**src/rtl/uvma_spi_mstr_core.sv**
```systemverilog
// SPI master engine: all four CPOL/CPHA modes, runtime SCK divider,
// parametrised word width, multi-slave select and MSB/LSB bit order.
module uvma_spi_mstr_core #(
    parameter int SS_WIDTH   = 1,
    parameter int DATA_WIDTH = 8,
    parameter int DIV_WIDTH  = 8
) (
    input  logic                  clk,
    input  logic                  reset_n,
    input  logic                  cfg_cpol,
    input  logic                  cfg_cpha,
    input  logic                  cfg_lsb_first,
    input  logic [DIV_WIDTH-1:0]  cfg_div,
    input  logic                  req_valid,
    output logic                  req_ready,
    input  logic [DATA_WIDTH-1:0] req_data,
    input  logic [SS_WIDTH-1:0]   req_ss,
    output logic                  rsp_valid,
    output logic [DATA_WIDTH-1:0] rsp_data,
    output logic                  busy,
    output logic                  sck,
    output logic                  mosi,
    input  logic                  miso,
    output logic [SS_WIDTH-1:0]   ss
);

    localparam int EW = $clog2(2*DATA_WIDTH+1);
    localparam logic [EW-1:0] LAST_EDGE = EW'(2*DATA_WIDTH-1);

    typedef enum logic [2:0] {
        IDLE,
        SETUP,
        XFER,
        HOLD,
        GAP
    } state_t;

    state_t                state;
    logic [DIV_WIDTH-1:0]  cnt;
    logic [EW-1:0]         ecnt;
    logic [DATA_WIDTH-1:0] tx;
    logic [DATA_WIDTH-1:0] rx;
    logic                  cpol_q;
    logic                  cpha_q;
    logic                  lsb_q;
    logic [DIV_WIDTH-1:0]  div_q;
    logic                  tick;
    logic                  leading;
    logic                  last;

    // Bit currently at the head of the shift order
    function automatic logic head_bit(input logic [DATA_WIDTH-1:0] v,
                                      input logic lsb);
        return lsb ? v[0] : v[DATA_WIDTH-1];
    endfunction

    // Move the next bit to the head of the shift order
    function automatic logic [DATA_WIDTH-1:0] advance(
        input logic [DATA_WIDTH-1:0] v, input logic lsb);
        return lsb ? {1'b0, v[DATA_WIDTH-1:1]}
                   : {v[DATA_WIDTH-2:0], 1'b0};
    endfunction

    // Insert a received bit so the word assembles in transmit order
    function automatic logic [DATA_WIDTH-1:0] shift_in(
        input logic [DATA_WIDTH-1:0] v, input logic lsb, input logic b);
        return lsb ? {b, v[DATA_WIDTH-1:1]}
                   : {v[DATA_WIDTH-2:0], b};
    endfunction

    assign req_ready = (state == IDLE);
    assign busy      = (state != IDLE);
    assign tick      = (cnt == div_q);
    assign leading   = ~ecnt[0];
    assign last      = (ecnt == LAST_EDGE);

    // Transfer sequencer with registered SPI pins and response
    always_ff @(posedge clk or negedge reset_n) begin
        if (!reset_n) begin
            state     <= IDLE;
            cnt       <= '0;
            ecnt      <= '0;
            tx        <= '0;
            rx        <= '0;
            cpol_q    <= 1'b0;
            cpha_q    <= 1'b0;
            lsb_q     <= 1'b0;
            div_q     <= '0;
            sck       <= 1'b0;
            mosi      <= 1'b0;
            ss        <= '1;
            rsp_valid <= 1'b0;
            rsp_data  <= '0;
        end else begin
            rsp_valid <= 1'b0;
            unique case (state)
                IDLE: begin
                    sck  <= cfg_cpol;
                    mosi <= 1'b0;
                    if (req_valid) begin
                        cpol_q <= cfg_cpol;
                        cpha_q <= cfg_cpha;
                        lsb_q  <= cfg_lsb_first;
                        div_q  <= cfg_div;
                        tx     <= req_data;
                        rx     <= '0;
                        ss     <= ~req_ss;
                        cnt    <= '0;
                        state  <= SETUP;
                        mosi   <= cfg_cpha ? 1'b0
                                  : head_bit(req_data, cfg_lsb_first);
                    end
                end
                SETUP: begin
                    if (tick) begin
                        cnt   <= '0;
                        ecnt  <= '0;
                        state <= XFER;
                    end else begin
                        cnt <= cnt + DIV_WIDTH'(1);
                    end
                end
                XFER: begin
                    if (tick) begin
                        cnt  <= '0;
                        sck  <= ~sck;
                        ecnt <= ecnt + EW'(1);
                        if (leading) begin
                            if (!cpha_q) begin
                                rx <= shift_in(rx, lsb_q, miso);
                            end else begin
                                mosi <= head_bit(tx, lsb_q);
                                tx   <= advance(tx, lsb_q);
                            end
                        end else begin
                            if (cpha_q) begin
                                rx <= shift_in(rx, lsb_q, miso);
                            end else if (!last) begin
                                tx   <= advance(tx, lsb_q);
                                mosi <= head_bit(advance(tx, lsb_q), lsb_q);
                            end
                            if (last) begin
                                state <= HOLD;
                            end
                        end
                    end else begin
                        cnt <= cnt + DIV_WIDTH'(1);
                    end
                end
                HOLD: begin
                    sck <= cpol_q;
                    if (tick) begin
                        ss        <= '1;
                        rsp_valid <= 1'b1;
                        rsp_data  <= rx;
                        // The IDLE cycle completes the ss-high gap
                        cnt       <= DIV_WIDTH'(1);
                        state     <= (div_q == '0) ? IDLE : GAP;
                    end else begin
                        cnt <= cnt + DIV_WIDTH'(1);
                    end
                end
                GAP: begin
                    if (tick) begin
                        state <= IDLE;
                    end else begin
                        cnt <= cnt + DIV_WIDTH'(1);
                    end
                end
                default: begin
                    state <= IDLE;
                end
            endcase
        end
    end

endmodule
```
**config.mk**
```make
export PLATFORM = asap7
export DESIGN_NAME = uvma_spi_mstr_core
export DESIGN_NICKNAME = d
export VERILOG_FILES = /design/src/rtl/uvma_spi_mstr_core.sv
export SDC_FILE = /design/constraint.sdc
export NUM_CORES = 1
export LEC_CHECK = 0
export BUFFER_PORTS_ARGS = -buffer_cell BUFx2_ASAP7_75t_R
export CORE_MARGIN = 2.5
export CORE_UTILIZATION = 62
export CORNER = BC
export CTS_CLUSTER_DIAMETER = 50
export CTS_CLUSTER_SIZE = 20
export DETAILED_ROUTE_END_ITERATION = 8
export PLACE_DENSITY = 0.9
export SLEW_MARGIN = 30
export SYNTH_ARGS = -nofsm -noshare
export SYNTH_HDL_FRONTEND = slang
export SYNTH_SLANG_ARGS = --single-unit
```
**constraint.sdc**
```tcl
# times in ps, capacitances in fF
create_clock -name clk -period 700 [get_ports clk]
set_clock_uncertainty 10 [all_clocks]
set_input_delay 35 -clock clk [delete_from_list [all_inputs] [get_ports clk]]
set_output_delay 35 -clock clk [all_outputs]
set_load 10 [all_outputs]
```
==> results of run 1 <==
[metal layers]
layer	vias up	GRT usage
M7	-	0
M1	1396	-
M2	1968	0.1352
M5	0	0.01867
M3	291	0.1103
M4	27	0.02015
M6	0	0
[area by class of cell]
cell class,instances,area [µm²],area share
inverter,50,2.187,0.03823
clock buffer,5,0.3645,0.006371
tap,64,1.866,0.03262
timing repair buffer,56,4.082,0.07136
sequential,55,20.85,0.3644
tie,55,2.406,0.04205
multi-input combinational,240,25.30,0.4422
clock inverter,2,0.1604,0.002803
[cells in the mapped netlist (6+ instances only)]
| cell | count | area share |
|---|---|---|
| OAI21x1 | 11 | 0.025 |
| OR5x1 | 9 | 0.021 |
| AO21x1 | 23 | 0.040 |
| NOR2x1 | 23 | 0.040 |
| NAND2x1 | 31 | 0.054 |
| XOR2x2 | 6 | 0.019 |
| OA21x2 | 31 | 0.063 |
| OA211x2 | 18 | 0.042 |
| AND3x1 | 9 | 0.016 |
| BUFx2 | 15 | 0.022 |
| AND2x2 | 16 | 0.028 |
| DFFASRHQNx1 | 55 | 0.41 |
| OR3x1 | 16 | 0.028 |
| INVx1 | 50 | 0.043 |
[report_power, final]
| part | internal, mW | total [mW] | switching (mW) |
|---|---|---|---|
| Sequential | 0.169 | 0.233 | 0.0642 |
| Clock | 0.0117 | 0.0496 | 0.0379 |
| Combinational | 0.162 | 0.338 | 0.176 |
| Total | 0.343 | 0.621 | 0.278 |
[state kept, by name, indices dropped and copies added (netlist names)]
register / count
lsb_q: 1
tx: 8
div_q: 8
cpol_q: 1
mosi: 1
rsp_valid: 1
ss: 1
cpha_q: 1
rsp_data: 8
sck: 1
rx: 8
cnt: 8
state: 3
ecnt: 5
[through the flow]
stage | util | power [mW] | hold WS (ps)
2_1_floorplan | - | 0.5442 | -0.7917
5_1_grt | 0.7387 | 0.6424 | 1.087
6_report | 0.7387 | 0.6208 | 3.753
3_5_place_dp | 0.7140 | 0.5696 | 33.92
4_1_cts | 0.7312 | 0.6190 | 1.056
3_3_place_gp | 0.7140 | 0.5648 | 33.59
[cell families after synthesis]
group	count (synthesis)	synth area share
simple gates	122	0.2277
xor+xnor	11	0.03546
compound gates	107	0.2370
flops	55	0.4122
other cells	1	0.0008648
buf+inv	73	0.08677
[worst max-delay path, cell delays in order (launching register included)]
cell and delay [ps]:
DFFASRHQNx1 81, OR4x2 47, OR5x1 36, NAND3x1 37, NOR3x1 44, OA21x2 27
[placed cells by master, fill, tap and decap left out]
| master | instances |
|---|---|
| AO221x1 | 5 |
| OR5x1 | 9 |
| AND2x2 | 16 |
| NOR3x1 | 1 |
| NAND2x1 | 31 |
| AND4x1 | 4 |
| AO32x1 | 5 |
| XNOR2x2 | 3 |
| BUFx2 | 61 |
| NOR2x1 | 23 |
| NOR2x2 | 1 |
| INVx4 | 1 |
| OR4x2 | 5 |
| AND3x1 | 9 |
| XOR2x2 | 6 |
| OR3x2 | 1 |
| OA21x2 | 31 |
| INVx1 | 50 |
| AND5x1 | 2 |
| OR4x1 | 1 |
| AND2x4 | 1 |
| INVx3 | 1 |
| DFFASRHQNx1 | 55 |
| OAI21x1 | 11 |
| TIEHIx1 | 55 |
| OR2x4 | 1 |
| OA22x2 | 1 |
| AO22x1 | 4 |
| OR3x1 | 16 |
| AOI221x1 | 1 |
| OA211x2 | 18 |
| AO21x1 | 23 |
| NAND3x1 | 1 |
| AOI21x1 | 5 |
| OA31x2 | 3 |
| XOR2x1 | 2 |
[path summary, 6_finish.rpt]
path	from	to	slack (ps)
max	ecnt[0]$_DFFE_PN0P_	tx[3]$_DFFE_PN0P_	411
min	cfg_div[6]	div_q[6]$_DFFE_PN0P_	4
max reg2reg	ecnt[0]$_DFFE_PN0P_	tx[3]$_DFFE_PN0P_	411
min reg2reg	rx[0]$_DFFE_PN0P_	rx[0]$_DFFE_PN0P_	35
max in group asynchronous	reset_n	ss$_DFFE_PN1P_	606
min in group asynchronous	reset_n	cnt[6]$_DFFE_PN0P_	11
==> impl_summary.log, run 1 <==
INFO  metric top_signal_layer_used = M5
INFO  metric clock_tree.buffer_depth = 2
INFO  metric start_util = 0.6530
INFO  metric synth_flop_cell = DFFASRHQNx1
INFO  metric h-tree-depth = 2
INFO  metric power.leakage = approximately 28 nW
INFO  metric io_buffers = 37
INFO  metric routed_wl = 958 µm
INFO  metric via_density_per_instance = about 7.0
INFO  metric grt_max_degree = 56
INFO  metric worst_setup_slack_after_placement = 419.8 ps
INFO  metric ioPinCount = 38
INFO  metric post-dp-hpwl = 690.9 µm
INFO  metric chipHeight = 14.03 µm
INFO  metric globalRoute.totalOverflow = 0
INFO  metric syn_area_per_cell = roughly 0.14 µm²
INFO  metric globalplace.congestion = 0.5558
INFO  metric num_rows = 32
INFO  metric post-route-cell-area = roughly 57 µm²
INFO  metric cts.clk_slew.worst_paths = 35 ps
INFO  metric hold-path-cell-count = 3
INFO  metric drv_cap = 0
INFO  metric worstPathRequired = 732 ps
INFO  metric final.setup.worst_slack = roughly 410 ps
INFO  metric setup-violations-final = 0
INFO  metric arrival = 321 ps
INFO  metric antenna_left = 0
INFO  metric share_of_the_clock_period_used_by_the_worst_path = 0.4122
INFO  metric post_cts_hold_buffer_count = 11
INFO  metric cts-root-buf = BUFx2
INFO  metric synth.ff_latch_count = 55
INFO  metric detailed_place.area = 55.30 µm²
INFO  metric first_global_vias = 3,219
INFO  metric slew_headroom = 0.4284
INFO  metric cell_area_synth = 50.58 µm²
INFO  metric max_freq = 3.466 GHz
INFO  metric max_slew.worst_pin.slew = ~180 ps
INFO  metric m3_length = 459 µm
INFO  metric globalRouteTotalUtil = 0.05830
INFO  metric final_period_minus_worst_setup_slack = 288.5 ps
INFO  metric ir_drop = ~2300 µV
INFO  metric drive_above_1_share = 0.3240
INFO  metric num_antenna_cells = 0
INFO  metric fin_nets = 487
INFO  metric ys_types = 38
INFO  metric grt_first_pass_wirelength = 1538 µm
INFO  metric 1st_pass_router_iterations = 4
INFO  metric coreArea = 77.45 µm²
INFO  metric cts_inserted_buffers = 5
INFO  metric synthCells = 369
INFO  metric first_iter_violations = 145
INFO  metric ys_warn_count = 1
INFO  metric timing.setup.tns = 0 ps
INFO  metric ffs_w_async_s_r_synth = 1.000
INFO  metric final_cells = 527
INFO  metric wl_m4 = 120 µm
INFO  metric outcome = complete, no violations
INFO  metric timing_hold_violations_final = 0
INFO  metric critPathKind = reg2reg
INFO  metric routedWlPerCell = around 1.8 µm
INFO  metric cts_setup_buffers = 0
INFO  metric slew_violations = 0
INFO  metric fillerInstances = between 300 and 400
INFO  metric wl_m2 = roughly 340 µm
INFO  metric post_cts_resize_count = 0
INFO  metric die_area = just under 200 µm²
INFO  metric endpoint_kind = flop
INFO  metric via_count = 3,682
INFO  metric cts_num_sinks = 55
INFO  metric rsz_0062_raised_after_global_routing = false
INFO  metric clk_latency = 45 ps
INFO  metric tritoncts = built
INFO  metric detail_route.drc_violations = 0
INFO  metric area_growth = 13.12%
INFO  metric die_w = 14.03 µm
INFO  metric place.detailed.instances = roughly 500
INFO  metric powerDensity = between 10,000 and 15,000 nW/µm²
INFO  metric synth_seq_area_share = 0.4122
INFO  metric hp-class = in2reg
INFO  metric startpoint_type = flop
INFO  metric path_max_fanout = 13
INFO  metric reg2regPathDepth = 5
Power figures use the tool's default switching activity.
==> run 2, diff against run 1 <==
--- a/config.mk
+++ b/config.mk
@@ -5,14 +5,15 @@
 export SDC_FILE = /design/constraint.sdc
 export NUM_CORES = 1
 export LEC_CHECK = 0
+export ABC_AREA = 1
 export BUFFER_PORTS_ARGS = -buffer_cell BUFx2_ASAP7_75t_R
 export CORE_MARGIN = 2.5
-export CORE_UTILIZATION = 62
+export CORE_UTILIZATION = 55
 export CORNER = BC
 export CTS_CLUSTER_DIAMETER = 50
 export CTS_CLUSTER_SIZE = 20
 export DETAILED_ROUTE_END_ITERATION = 8
-export PLACE_DENSITY = 0.9
+export PLACE_DENSITY = 0.84
 export SLEW_MARGIN = 30
 export SYNTH_ARGS = -nofsm -noshare
 export SYNTH_HDL_FRONTEND = slang
==> constraint.sdc (replaced) <==
# times in ps, capacitances in fF
create_clock -name clk -period 245 [get_ports clk]
set_clock_uncertainty 10 [all_clocks]
set_input_delay 12.25 -clock clk [delete_from_list [all_inputs] [get_ports clk]]
set_output_delay 12.25 -clock clk [all_outputs]
set_load 10 [all_outputs]
==> impl_summary.log, run 2 <==
INFO  metric io_buffers = 37
INFO  metric layout_commonest_cell = BUFx2
INFO  metric dominant_combinational_cell_family_by_area_after_synthesis = simple AND/OR/NAND/NOR gates
INFO  metric ir_drop = 8252 µV
INFO  metric num_rows = 36
INFO  metric h-tree-depth = 2
INFO  metric power.leakage = around 35 nW
INFO  metric startpoint_type = flop
INFO  metric antenna_left = 0
INFO  metric routedWlPerCell = 1.731 µm
INFO  metric clk_latency = 45 ps
INFO  metric max_freq = 4.213 GHz
INFO  metric powerDensity = 30,100 nW/µm²
INFO  metric synth.cells.most_frequent = NAND2x1, DFFASRHQNx1, INVx1
INFO  metric detailed_place.area = 62.37 µm²
INFO  metric cts_setup_buffers = 0
INFO  metric fin_nets = approximately 580
INFO  metric fin_worst_hold_slack = ~0.87 ps
INFO  metric cell_area_synth = 55.78 µm²
INFO  metric highest_count_cells_in_the_layout_ignoring_fill_and_taps = BUFx2, NAND2x1, DFFASRHQNx1, TIEHIx1, INVx1
INFO  metric drive_above_1_share = 0.3369
INFO  metric ys_types = 30
INFO  metric globalRoute.totalOverflow = 0
INFO  metric p_total = 2.022 mW
INFO  metric max_slew.worst_pin.slew = 79.75 ps
INFO  metric synth_simple_gate_area_frac = 0.2593
INFO  metric synth.most_common_cell = NAND2x1
INFO  metric clock_tree.buffer_depth = 2
INFO  metric path_max_fanout = 12
INFO  metric globalRouteTotalUtil = 0.05853
INFO  metric grt_first_pass_wirelength = 1801 µm
INFO  metric outcome = complete, no violations
INFO  metric endpoint_kind = flop
INFO  metric coreArea = between 90 and 100 µm²
INFO  metric hold-path-cell-count = 5
INFO  metric cts-root-buf = BUFx2
INFO  metric ys_warn_count = 1
INFO  metric reg2regPathDepth = 6
INFO  metric cts_num_sinks = 55
INFO  metric synth_area_leaders = DFFASRHQNx1, OAI21x1, NAND2x1
INFO  metric final_cells = 633
INFO  metric cts_inserted_buffers = 5
INFO  metric detail_route.drc_violations = 0
INFO  metric critPathKind = reg2reg
INFO  metric fillerInstances = 480
INFO  metric slew_violations = 0
INFO  metric num_antenna_cells = 0
INFO  metric first_global_vias = 3,807
INFO  metric 1st_pass_router_iterations = 4
INFO  metric multi_input_comb_area = about 31 µm²
INFO  metric die_area = 227.1 µm²
INFO  metric die_w = 15.07 µm
INFO  metric synth_top_cell_by_area = DFFASRHQNx1
INFO  metric via_count = 3,956
INFO  metric slew_headroom = 0.7508
INFO  metric synthCells = approximately 400
INFO  metric routed_wl = 1096 µm
INFO  metric arrival = around 260 ps
INFO  metric area_growth = 20.44%
INFO  metric synthXorXnorAreaFrac = 0.06926
INFO  metric share_of_the_clock_period_used_by_the_worst_path = 0.9688
INFO  metric grt_max_degree = 21
INFO  metric first_iter_violations = 80
INFO  metric layout.area.seq = 20.85 µm²
INFO  metric synth.ff_latch_count = 55
INFO  metric post-route-cell-area = 67.18 µm²
INFO  metric start_util = 0.5745
INFO  metric yosysTopAreaCellShare = 0.3738
INFO  metric post-dp-hpwl = approximately 800 µm
INFO  metric timing_hold_violations_final = 0
INFO  metric final_period_minus_worst_setup_slack = approximately 240 ps
INFO  metric globalplace.congestion = 0.5645
INFO  metric tritoncts = built
INFO  metric hp-class = in2reg
INFO  metric place.detailed.instances = roughly 570
INFO  metric worstPathRequired = 265 ps
INFO  metric chipHeight = about 15 µm
INFO  metric setup-violations-final = 0
INFO  metric synth_seq_area_share = 0.3738
INFO  metric rsz_0062_raised_after_global_routing = false
INFO  metric drv_cap = 0
INFO  metric via_density_per_instance = 6.250
INFO  metric timing.setup.tns = 0 ps
INFO  metric synth_flop_cell = DFFASRHQNx1
INFO  metric share_of_the_synthesized_area_in_compound_gates_ao_oa_aoi_oai = 0.2245
INFO  metric ffs_w_async_s_r_synth = 1.000
INFO  metric synthAdderAreaFrac = 0
INFO  metric syn_area_per_cell = 0.1364 µm²
INFO  metric ioPinCount = 38
INFO  metric cts.clk_slew.worst_paths = 40 ps
[run 2: changes by cell type after synthesis, moves of 8 or more]
cell and delta:
NOR2x1 +18, OA21x2 -14, NAND2x1 +26, OAI21x1 +36, OR3x1 -16, OA211x2 -9, NAND3x1 +13, OR5x1 -9
XOR2x2 +8
[run 2: kinds of logic (layout without fill, tap and decap cells)]
family          after synthesis  count (layout)
buf+inv                      69             167
xor+xnor                     24              24
compound gates              115             115
simple gates                145             145
flops                        55              55
other cells                   1              55
[run 2: through the flow]
stage,setup slack [ps],util
floorplan,0.5826,-
global placement,22.97,0.6423
detailed placement,18.76,0.6423
CTS,5.972,0.6910
global route,0.05160,0.6919
finish,7.646,0.6919
[run 2: area by class of cell]
cell class,instances,share of cell area
clock inverter,3,0.004123
sequential,55,0.3103
clock buffer,5,0.005425
tie,55,0.03581
timing repair buffer,105,0.1172
inverter,54,0.03668
multi-input combinational,284,0.4592
tap,72,0.03125
[run 2: power by group]
group	total [mW]	switching [mW]	internal [mW]
clock network	0.157	0.119	0.0385
logic	1.30	0.772	0.531
registers	0.561	0.130	0.431
[run 2: per-layer routing]
| metal | up-vias | global-route usage | routed length (µm) |
|---|---|---|---|
| M3 | 182 | 0.1284 | 581 |
| M1 | 1556 | - | - |
| M2 | 2191 | 0.1228 | 392 |
| M7 | - | 0 | 0 |
| M5 | 0 | 0.01406 | 34 |
| M6 | 0 | 0 | 0 |
| M4 | 27 | 0.01588 | 87 |
[run 2: timing repair]
action,4_1_cts,5_1_grt
setup endpoints to repair,0,1
resized for setup,0,1
hold buffers,56,1
endpoints found under the hold margin,51,1
[run 2: worst max-delay path, stage by stage, from the launching register on]
cell,delay (ps)
DFFASRHQNx1,60
INVx1,23
NOR2x2,21
AND2x4,31
INVx6,17
OAI21x1,34
OAI21x1,17
[run 2: path summary, 6_finish.rpt]
| kind | slack (ps) | end | from |
|---|---|---|---|
| setup / recovery | 8 | cnt[4]$_DFFE_PN0P_ | state[1]$_DFFE_PN0P_ |
| hold / removal | 0.9 | rx[0]$_DFFE_PN0P_ | miso |
| setup reg to reg | 8 | cnt[4]$_DFFE_PN0P_ | state[1]$_DFFE_PN0P_ |
| hold reg to reg | 33 | rx[0]$_DFFE_PN0P_ | rx[0]$_DFFE_PN0P_ |
| max in group asynchronous | 175 | ss$_DFFE_PN1P_ | reset_n |
| min in group asynchronous | 3 | rx[7]$_DFFE_PN0P_ | reset_n |
==> run 3, diff against run 2 <==
--- a/config.mk
+++ b/config.mk
@@ -7,8 +7,10 @@
 export LEC_CHECK = 0
 export ABC_AREA = 1
 export BUFFER_PORTS_ARGS = -buffer_cell BUFx2_ASAP7_75t_R
+export CELL_PAD_IN_SITES_DETAIL_PLACEMENT = 2
+export CELL_PAD_IN_SITES_GLOBAL_PLACEMENT = 2
 export CORE_MARGIN = 2.5
-export CORE_UTILIZATION = 55
+export CORE_UTILIZATION = 37
 export CORNER = BC
 export CTS_CLUSTER_DIAMETER = 50
 export CTS_CLUSTER_SIZE = 20
==> constraint.sdc (replaced) <==
# times in ps, capacitances in fF
create_clock -name clk -period 206 [get_ports clk]
set_clock_uncertainty 10 [all_clocks]
set_input_delay 10.3 -clock clk [delete_from_list [all_inputs] [get_ports clk]]
set_output_delay 10.3 -clock clk [all_outputs]
set_load 10 [all_outputs]
==> impl_summary.log, run 3 (synthesized netlist as in run 2, its figures left out) <==
INFO  metric num_rows = 44
INFO  metric endpoint = tx[5]$_DFFE_PN0P_
INFO  metric ioPinCount = 38
INFO  metric ir_drop = around 7200 µV
INFO  metric die_area = 298.5 µm²
INFO  metric clock_tree.buffer_depth = 2
INFO  metric power.leakage = roughly 44 nW
INFO  metric die_w = ~17 µm
INFO  metric fin_worst_hold_slack = 0.8790 ps
INFO  metric slew_headroom = 0.7400
INFO  metric reg2reg_slack = -19 ps
INFO  metric first_iter_violations = 97
INFO  metric worstPathRequired = 241 ps
INFO  metric grt_max_degree = 23
INFO  metric detailed_place.area = 66.75 µm²
INFO  metric max_freq = 4.442 GHz
INFO  metric first_global_vias = 4,442
INFO  metric cts_inserted_buffers = 5
INFO  metric path_max_fanout = 6
INFO  metric setup.worst_path.start = div_q[2]$_DFFE_PN0P_
INFO  metric drv_cap = 0
INFO  metric slew_violations = 0
INFO  metric cts.clk_slew.worst_paths = 25 ps
INFO  metric tritoncts = built
INFO  metric area_growth = 35.13%
INFO  metric grt_first_pass_wirelength = 2555 µm
INFO  metric h-tree-depth = 2
INFO  metric routedWlPerCell = 2.577 µm
INFO  metric num_antenna_cells = 0
INFO  metric startpoint_type = flop
INFO  metric reg2regPathDepth = 10
INFO  metric rsz_0062_raised_after_global_routing = true
INFO  metric arrival = ~260 ps
INFO  metric critPathKind = reg2reg
INFO  metric highest_count_cells_in_the_layout_ignoring_fill_and_taps = BUFx2, DFFASRHQNx1, TIEHIx1
INFO  metric endpoint_kind = flop
INFO  metric share_of_the_clock_period_used_by_the_worst_path = 1.093
INFO  metric via_density_per_instance = 6.557
INFO  metric antenna_left = 0
INFO  metric clk_latency = 48 ps
INFO  metric detail_route.drc_violations = 0
INFO  metric final_cells = 695
INFO  metric outcome = finished with violations
INFO  metric io_buffers = 37
INFO  metric chipHeight = 17.28 µm
INFO  metric worst_setup_slack_after_placement = -7.559 ps
INFO  metric globalplace.congestion = 0.5450
INFO  metric start_util = 0.3848
INFO  metric reg2reg_from = div_q[2]$_DFFE_PN0P_
INFO  metric 1st_pass_router_iterations = 3
INFO  metric powerDensity = 38,970 nW/µm²
INFO  metric place.detailed.instances = 622
INFO  metric routed_wl = 1791 µm
INFO  metric coreArea = between 100 and 150 µm²
INFO  metric timing_hold_violations_final = 0
INFO  metric regToRegEndpoint = tx[5]$_DFFE_PN0P_
INFO  metric max_slew.worst_pin.slew = 83.19 ps
INFO  metric final.setup.worst_slack = -19.12 ps
INFO  metric fin_nets = 630
INFO  metric drive_above_1_share = 0.4333
INFO  metric final_period_minus_worst_setup_slack = ~230 ps
INFO  metric cts-root-buf = BUFx4
INFO  metric via_count = 4,557
INFO  metric violated_checks = negative setup slack
INFO  metric globalRouteTotalUtil = 0.06790
INFO  metric hp-class = in2async
INFO  metric post-dp-hpwl = about 1000 µm
INFO  metric setup-violations-final = 41
INFO  metric globalRoute.totalOverflow = 0
INFO  metric cts_num_sinks = 55
INFO  metric layout_commonest_cell = BUFx2
INFO  metric post-route-cell-area = around 75 µm²
==> run 3: report_power, final <==
group	switching (mW)	internal, mW
sequential	0.143	0.512
clock	0.149	0.129
combinational	1.16	0.845
total	1.45	1.49
==> run 3: how the worst min path moves through the flow <==
stage                              endpoint  slack, ps  cells after the start
floorplan                    ss$_DFFE_PN1P_        -25                      0
global placement    rsp_data[5]$_DFFE_PN0P_         15                      1
global route           div_q[3]$_DFFE_PN0P_        0.9                      5
detailed placement        rx[5]$_DFFE_PN0P_         15                      1
finish                     mosi$_DFFE_PN0P_        0.9                      5
CTS                     ecnt[0]$_DFFE_PN0P_      0.005                      5
==> run 3: worst max-delay path, stage by stage, from the launching register on <==
cell and delay [ps]:
DFFASRHQNx1 50, BUFx3 18, XNOR2x2 26, NAND2x1 9, NOR2x1 15, BUFx3 18, AOI21x1 12, NOR2x2 17
BUFx12f 20, NAND3x2 11, NAND2x1 10
==> run 3: final cells by class <==
cell class                 instances  area [µm²]
multi-input combinational        285       33.04
tie                               55       2.406
sequential                        55       20.85
clock inverter                     1      0.1021
tap                               88       2.566
timing repair buffer             150       12.93
clock buffer                       7      0.9769
inverter                          54       2.508
fill                             955       69.60
==> run 3: metrics by stage <==
step	power [mW]	TNS (ps)	util
after global routing	3.029	-605.2	0.5199
after global placement	2.296	-28.47	0.4604
after floorplan	2.020	-532.0	-
after detailed placement	2.328	-63.66	0.4604
after CTS	2.716	-44.88	0.5021
final	2.937	-456.5	0.5199
==> run 3: repair_timing <==
item	4_1_cts	5_1_grt
hold buffers	53	0
endpoints found under the setup margin	37	45
pin swaps	17	22
endpoints found under the hold margin	46	0
gates cloned	0	2
gates resized for setup	4	31
setup buffers	8	2
==> run 3: metal layers <==
| metal | global-route usage | up-vias | routed length (µm) |
|---|---|---|---|
| M7 | 0 | - | 0 |
| M6 | 0 | 0 | 0 |
| M5 | 0.01378 | 0 | 43 |
| M4 | 0.02003 | 31 | 108 |
| M3 | 0.1634 | 193 | 1032 |
| M2 | 0.1261 | 2688 | 607 |
| M1 | - | 1645 | - |
